--- config.mk ---
export PLATFORM = ihp-sg13g2
export DESIGN_NAME = hall_call_register
export DESIGN_NICKNAME = d
export VERILOG_FILES = /design/src/rtl/dianti_pkg.sv /design/src/rtl/key_debounce.sv /design/src/rtl/hall_call_register.sv
export SDC_FILE = /design/constraint.sdc
export NUM_CORES = 1
export LEC_CHECK = 0
export ABC_AREA = 1
export BUFFER_PORTS_ARGS = -buffer_cell sg13g2_buf_1
export CAP_MARGIN = 20
export CORE_MARGIN = 20
export CORE_UTILIZATION = 35
export CTS_CLUSTER_DIAMETER = 50
export CTS_CLUSTER_SIZE = 8
export DETAILED_ROUTE_END_ITERATION = 12
export PLACE_DENSITY = 0.64
export REMOVE_ABC_BUFFERS = 1
export SLEW_MARGIN = 20
export SYNTH_ARGS = -nofsm -noshare
export SYNTH_HDL_FRONTEND = slang
export SYNTH_HIERARCHICAL = 1
export SYNTH_SLANG_ARGS = --single-unit
--- constraint.sdc ---
create_clock -name clk -period 2.3 [get_ports clk]
set_input_delay 0 -clock clk [delete_from_list [all_inputs] [get_ports clk]]
set_output_delay 0 -clock clk [all_outputs]
set_load 0.005 [all_outputs]
--- src/rtl/dianti_pkg.sv ---
// rtl/dianti_pkg.sv - shared constants for the four-floor elevator request path
package dianti_pkg;

   localparam int FLOORS = 4;

   localparam logic [1:0] DIR_IDLE = 2'b00;
   localparam logic [1:0] DIR_UP   = 2'b01;
   localparam logic [1:0] DIR_DOWN = 2'b10;

   // LSB positions of each switch group inside key_pulse
   localparam int KP_CAR  = 0;
   localparam int KP_UP   = 4;
   localparam int KP_DOWN = 7;
   localparam int KP_W    = 10;

   function automatic logic floor_hit(input logic [2:0] fl, input int floor);
      return fl == 3'(floor);
   endfunction

endpackage

--- src/rtl/key_debounce.sv ---
// rtl/key_debounce.sv - one switch: 2-flop sync, persistence counter, debounced level, toggle pulse
module key_debounce #(
   parameter int DEB_CYCLES = 4
) (
   input  logic clk,
   input  logic rst_n,
   input  logic arm_i,
   input  logic raw_i,
   output logic press_o,
   output logic pulse_o
);

   localparam logic [3:0] CNT_MAX = 4'(DEB_CYCLES);

   logic       sync1_q, sync2_q;
   logic       deb_q, deb_d;
   logic [3:0] cnt_q, cnt_d;
   logic       pulse_q;

   // Early strobe lets the parent set the pending bit on the same edge the pulse registers.
   assign press_o = arm_i && (cnt_q == CNT_MAX);
   assign pulse_o = pulse_q;

   always_comb begin
      deb_d = deb_q;
      cnt_d = 4'd0;
      if (!arm_i) begin
         deb_d = sync2_q;
      end else if (press_o) begin
         deb_d = ~deb_q;
      end else if (sync2_q != deb_q) begin
         cnt_d = cnt_q + 4'd1;
      end
   end

   always_ff @(posedge clk or negedge rst_n) begin
      if (!rst_n) begin
         sync1_q <= 1'b0;
         sync2_q <= 1'b0;
         deb_q   <= 1'b0;
         cnt_q   <= 4'd0;
         pulse_q <= 1'b0;
      end else begin
         sync1_q <= raw_i;
         sync2_q <= sync1_q;
         deb_q   <= deb_d;
         cnt_q   <= cnt_d;
         pulse_q <= press_o;
      end
   end

endmodule

--- src/rtl/hall_call_register.sv ---
// rtl/hall_call_register.sv - debounced car/hall call latch with service-clear for the elevator controller
module hall_call_register
   import dianti_pkg::*;
#(
   parameter int DEB_CYCLES = 4
) (
   input  logic       clk,
   input  logic       rst_n,
   input  logic [3:0] kin_car,
   input  logic [2:0] kin_up,
   input  logic [2:0] kin_down,
   input  logic [2:0] fl_num,
   input  logic       door_open,
   input  logic [1:0] dir,
   output logic [3:0] car_req,
   output logic [2:0] up_req,
   output logic [2:0] down_req,
   output logic [9:0] key_pulse,
   output logic       any_req
);

   localparam logic [4:0] ARM_DONE = 5'(DEB_CYCLES + 2);

   logic [4:0]      arm_q, arm_d;
   logic            armed;
   logic [KP_W-1:0] raw, press;
   logic [3:0]      car_q, car_d;
   logic [2:0]      up_q, up_d;
   logic [2:0]      down_q, down_d;
   logic            any_q;

   assign raw   = {kin_down, kin_up, kin_car};
   assign armed = (arm_q == ARM_DONE);
   assign arm_d = armed ? arm_q : arm_q + 5'd1;

   for (genvar i = 0; i < KP_W; i++) begin : g_key
      key_debounce #(.DEB_CYCLES(DEB_CYCLES)) u_key (
         .clk    (clk),
         .rst_n  (rst_n),
         .arm_i  (armed),
         .raw_i  (raw[i]),
         .press_o(press[i]),
         .pulse_o(key_pulse[i])
      );
   end

   // A served floor both blocks new sets and clears, so clear wins on collision.
   always_comb begin
      car_d  = car_q;
      up_d   = up_q;
      down_d = down_q;
      for (int f = 0; f < FLOORS; f++) begin
         if (door_open && floor_hit(fl_num, f + 1)) car_d[f] = 1'b0;
         else if (press[KP_CAR + f])                 car_d[f] = 1'b1;
      end
      for (int f = 0; f < FLOORS - 1; f++) begin
         if (door_open && floor_hit(fl_num, f + 1)) begin
            if (dir != DIR_DOWN) up_d[f] = 1'b0;
         end else if (press[KP_UP + f]) begin
            up_d[f] = 1'b1;
         end
         if (door_open && floor_hit(fl_num, f + 2)) begin
            if (dir != DIR_UP) down_d[f] = 1'b0;
         end else if (press[KP_DOWN + f]) begin
            down_d[f] = 1'b1;
         end
      end
   end

   always_ff @(posedge clk or negedge rst_n) begin
      if (!rst_n) begin
         arm_q  <= 5'd0;
         car_q  <= 4'd0;
         up_q   <= 3'd0;
         down_q <= 3'd0;
         any_q  <= 1'b0;
      end else begin
         arm_q  <= arm_d;
         car_q  <= car_d;
         up_q   <= up_d;
         down_q <= down_d;
         any_q  <= |{car_q, up_q, down_q};
      end
   end

   assign car_req  = car_q;
   assign up_req   = up_q;
   assign down_req = down_q;
   assign any_req  = any_q;

endmodule

# Word-level counts from Yosys, hierarchy flattened
# Cells that the tools add are included.
# classes
n_addsub	11
n_mul	0
div	0
order_cmp	0
eq_ne	43
shifts	0
muxes	72
bitwise_logic	10
reduce_logical	31
# ops
op	n
$mux 4	30
$mux 1	42
$add 4x1->4 const B	10
$eq 4x3->1 const B	10
$ne 2x1->1 const B	17
$reduce_bool 2->1	10
$logic_and 1x1->1	14
$reduce_and 2->1	6
$ne 1x1->1	10
$not 1->1	10
$reduce_or 10->1	1
$eq 3x2->1 const B	2
$add 5x1->5 const B	1
$eq 5x3->1 const B	1
$eq 3x1->1 const B	1
$eq 3x3->1 const B	1
$ne 2x2->1 const B	1
# word_totals
regBits	96
latch_bits	0
ram_bits	0
rom_bits	0
wordCells	229
mem_count	0

# Depth between registers and ports, before layout
# depth
word_depth	4
mapped_depth	10
ltp_nobuf	10

# Cells and area by module
# Netlist, hierarchy kept.
# by_module_without_submodules
module	instances	cells_per_inst	area_per_inst_um2	seq_area_each_um2
key_debounce (g_key[1].u_key ...)	9	34	645.9	391.9
hall_call_register	1	77	1328.1	783.8
key_debounce (g_key[0].u_key)	1	38	635.0	391.9

# Worst setup path before layout
# OpenSTA, ideal clock, no wires.
# synth_path
kind	reg2reg
from	register arm_q[0]
to	register down_q[0] (netlist: down_req[0])
arrival_time_ns	1.852
path_slack_ns	0.331
path_stages_with_launch	10
path_buffers	0
path_cell_list	dfrbpq_1 -> nand2b_1 -> nor3_2 -> nand2_2 -> nor2b_2 -> nand2_2 -> inv_1 -> nor2_1 -> nand2b_1 -> nand2_1
# synth_via
elab_chain_len	4
# synth_lines
item	line_no	source
start, declared	hall_call_register.sv:24	logic [4:0] arm_q, arm_d;
start signal, assigned	hall_call_register.sv:78	arm_q <= arm_d;
$eq 5x3->1	hall_call_register.sv:33	assign armed = (arm_q == ARM_DONE);
net armed	hall_call_register.sv:25	logic armed;
$logic_and 1x1->1	key_debounce.sv:21	assign press_o = arm_i && (cnt_q == CNT_MAX);
net press[7]	hall_call_register.sv:26	logic [KP_W-1:0] raw, press;
$reduce_bool 2->1 (no source line)	n/a	
$reduce_and 2->1 (no source line)	n/a	
end signal, assigned	hall_call_register.sv:81	down_q <= down_d;
end, declared	hall_call_register.sv:29	logic [2:0] down_q, down_d;
# The timed path passes the listed nets, and every way through them passes these cells.
# A chain may end at the register's enable or synchronous reset.

# Worst setup path in the final report
# layout_path
from	register arm_q[0]
to	register car_q[3] (netlist: car_req[3])
# layout_via
elab_chain_len	3
# layout_lines
item	line_no	source
$eq 5x3->1	hall_call_register.sv:33	
net armed	hall_call_register.sv:25	
$logic_and 1x1->1	key_debounce.sv:21	
net press[3]	hall_call_register.sv:26	
$reduce_bool 2->1 (no source line)	n/a	
end signal, assigned	hall_call_register.sv:79	car_q <= car_d;
end, declared	hall_call_register.sv:27	logic [3:0] car_q, car_d;
# The timed path passes the listed nets, and every way through them passes these cells.

==> metrics.txt <==
clock power share=0.273; sequential area share after synthesis=0.6048; Yosys top cell by area=dfrbpq_1; RSZ-0062 raised after global routing=no; reg2reg end=car_req[3]$_DFFE_PN0P_; outcome=complete, but fails checks; Overall Power=5517 µW; xor and xnor area share after synthesis=0.04106; crit end category=flop; DRT Wirelength=11,230 µm; Sw Ratio=0.2198; DR DRC count=0; grt ovf=0; Worst Setup Slack post-DPL=0.8906 ns; Layout Utilization=0.4317; Compound-Gate Fraction of Synth Area=0.03733; mux cell area share after synthesis=0; Top FF cell, synth=dfrbpq_1; Layout Nets=535; hold path depth=4; HPWL Detailed=8883 µm; TritonRoute pass-1 iters=4; crit start category=flop; GPL Wtd Cong=0.4965; Clock transition at path regs=0.03 ns; Routed Antenna Nets=0; top layer used by detailed routing=Metal4; Final Non-Filler Cells=515; Arr. time, crit path=1.82 ns; initial antenna violation count=0; PostCTS Resize Cnt=0; via density per instance=5.499; # hold bufs at CTS=15; combinational share of power=0.171; drt wl/cell=21.81 µm; CTS max path bufs=2; Cells after Synth=421; Tap Count=0; final setup fails=0; H-tree levels=4; largest net degree at the start of global routing=17; max-slew violations=0; Net Sw Power=1213 µW; f_max=606.6 MHz; Via Count=2,832; CTS Sinks=96; DR WL Metal4=26 µm; reg-to-reg setup timing slack=0.65 ns; Max-Cap Viols=0; hold_sp=fl_num[1]; Metal3 Wirelength=4949 µm; clk root buf=buf_8; Total GRT Usage=0.04414; DRT iter0 DRCs=54; synthesis-to-finish area growth=18.64%; CTS Buf Count=17; max-fanout violation count=1; R2R cell count=10; Int Power=4303 µW; Period minus WS final=1.649 ns; Final period util=0.7168; vias in the first global route=3,016; Initial Util=0.3638; number of cell rows=38; Syn Area/Cell=18.47 µm²; Yosys warning count=13; Port-buffer cells=38; Hold EP=car_req[2]$_DFFE_PN0P_; IO Count=39; critical path class=flop to flop; Die Y=189.1 µm; Max rail drop VDD=5.772 mV; ranking of synthesized cells by area=dfrbpq_1 (60%), nand2_2 (8.3%), nor2_1 (4.5%); Req. time, crit path=2.48 ns; register bit total from synthesis=96; setup ws final=0.6514 ns; Final TNS setup=0 ns; area share of and/or/nand/nor cells after synthesis=0.2727; main combinational cell family by area after synthesis=simple AND/OR/NAND/NOR gates; number of distinct library cells after synthesis=20; Reg power frac=0.555; normalized max-slew margin=0.9020; Reg-to-Reg Start=arm_q[0]$_DFFE_PN0N_; antenna cells=0; CTS tree=done; power per cell area=598.0 nW/µm²; placed cells=483; skew final=0.01631 ns; ratio of cells with drive above 1 in the final layout=0.2563; first-pass GRT wire length=18,140 µm; worst skew pair latency=0.30 ns; failing checks=fanout limit; width of the die=189.1 µm; filler cell count in the final layout=1,248; commonest cells in the netlist=dfrbpq_1 (96), nand2_2 (59), nor2_1 (48); total die area=35,740 µm²; CP max FO=8; top cell type's share of synthesized area=0.6048; final hold viol count=0; core box area=21,370 µm²; count leader, synth=dfrbpq_1; Leak=0.8257 µW; post-CTS setup buffers=0; HP Class=primary input to flop; Metal2 wire length=6257 µm; Synth Cell Area=7777 µm²; Slew @ Worst Pin=0.2457 ns
[cell usage in the layout (no fill, tap or decap), types with 2 or more instances in the layout]
| cell | Yosys | final |
|---|---|---|
| dfrbpq_1 | 96 | 96 |
| nand2_2 | 59 | 59 |
| buf_1 | 0 | 59 |
| nor2_1 | 48 | 48 |
| inv_1 | 43 | 43 |
| nand2_1 | 33 | 33 |
| a21oi_1 | 22 | 22 |
| nor2b_2 | 21 | 21 |
| nand3_1 | 21 | 21 |
| xnor2_1 | 20 | 20 |
| buf_16 | 0 | 16 |
| dlygate4sd3_1 | 0 | 15 |
| nor2_2 | 11 | 11 |
| nor3_2 | 10 | 10 |
| inv_4 | 10 | 10 |
| o21ai_1 | 10 | 10 |
| nand2b_1 | 5 | 5 |
| nor2b_1 | 5 | 5 |
| buf_2 | 0 | 3 |
| xor2_1 | 2 | 2 |
| nand4_1 | 2 | 2 |
[flip-flops by register name, summed over array words and instances (netlist names)]
| name | cells |
|---|---|
| up_req | 3 |
| g_key.u_key/pulse_o | 10 |
| g_key.u_key/cnt_q | 40 |
| g_key.u_key/sync2_q | 10 |
| arm_q | 5 |
| down_req | 3 |
| g_key.u_key/deb_q | 10 |
| g_key.u_key/sync1_q | 10 |
| any_req | 1 |
| car_req | 4 |
[layer usage]
layer | GRT usage | vias to the layer above
Metal3 | 0.07292 | 10
Metal1 | - | 1578
Metal4 | 0 | 0
Metal2 | 0.1074 | 1244
Metal5 | 0 | -
[kinds of logic after synthesis]
| family | after synthesis |
|---|---|
| xor gates and xnor gates | 22 |
| DFF | 96 |
| and+or+nand+nor | 218 |
| buffers and inverters | 53 |
| AOI/OAI and AO/OA | 32 |
[critical path: stages (launching register included)]
cell and delay [ns]:
dfrbpq_1 0.21, nand2b_1 0.11, nor3_2 0.21, buf_1 0.25
nand2_2 0.08, nor2b_2 0.07, nand2_2 0.09, inv_1 0.06
nor2_1 0.05, a21oi_1 0.06, dlygate4sd3_1 0.36
[metrics by stage]
step	hold slack, ns	instance area (µm²)
2_1_floorplan	0.03223	7777
3_3_place_gp	0.08334	8232
3_5_place_dp	0.08564	8232
4_1_cts	0.01222	9226
5_1_grt	0.008476	9226
6_report	0.02932	9226
[final cells by class]
type / instances / area (µm²) / area share
Clock buffer: 17 / 749.3 / 0.08122
Inverter: 53 / 342.9 / 0.03717
Multi-Input combinational cell: 272 / 2731 / 0.2960
Sequential cell: 96 / 4703 / 0.5097
Timing Repair Buffer: 77 / 700.4 / 0.07591
[how the worst max path moves through the flow]
stage | from | end | slack, ns | cells after the start
final | arm_q[0]$_DFFE_PN0N_ | car_req[3]$_DFFE_PN0P_ | 0.65 | 10
after global routing | arm_q[4]$_DFFE_PN0N_ | car_req[3]$_DFFE_PN0P_ | 0.52 | 11
after CTS | arm_q[4]$_DFFE_PN0N_ | car_req[3]$_DFFE_PN0P_ | 0.64 | 11
after detailed placement | arm_q[0]$_DFFE_PN0N_ | down_req[0]$_DFFE_PN0P_ | 0.89 | 11
after global placement | arm_q[0]$_DFFE_PN0N_ | down_req[1]$_DFFE_PN0P_ | 0.94 | 10
after floorplan | arm_q[0]$_DFFE_PN0N_ | down_req[0]$_DFFE_PN0P_ | 0.33 | 9
[power by group through the flow]
stage	Clock, µW	Sequential, µW	Combinational [µW]
5_1_grt	1590	3100	1070
6_report	1510	3060	945
4_1_cts	1540	3070	961
3_3_place_gp	0	3080	905
3_5_place_dp	0	3090	927
2_1_floorplan	0	3040	695
Note: power is estimated with default switching activity, not from simulation.
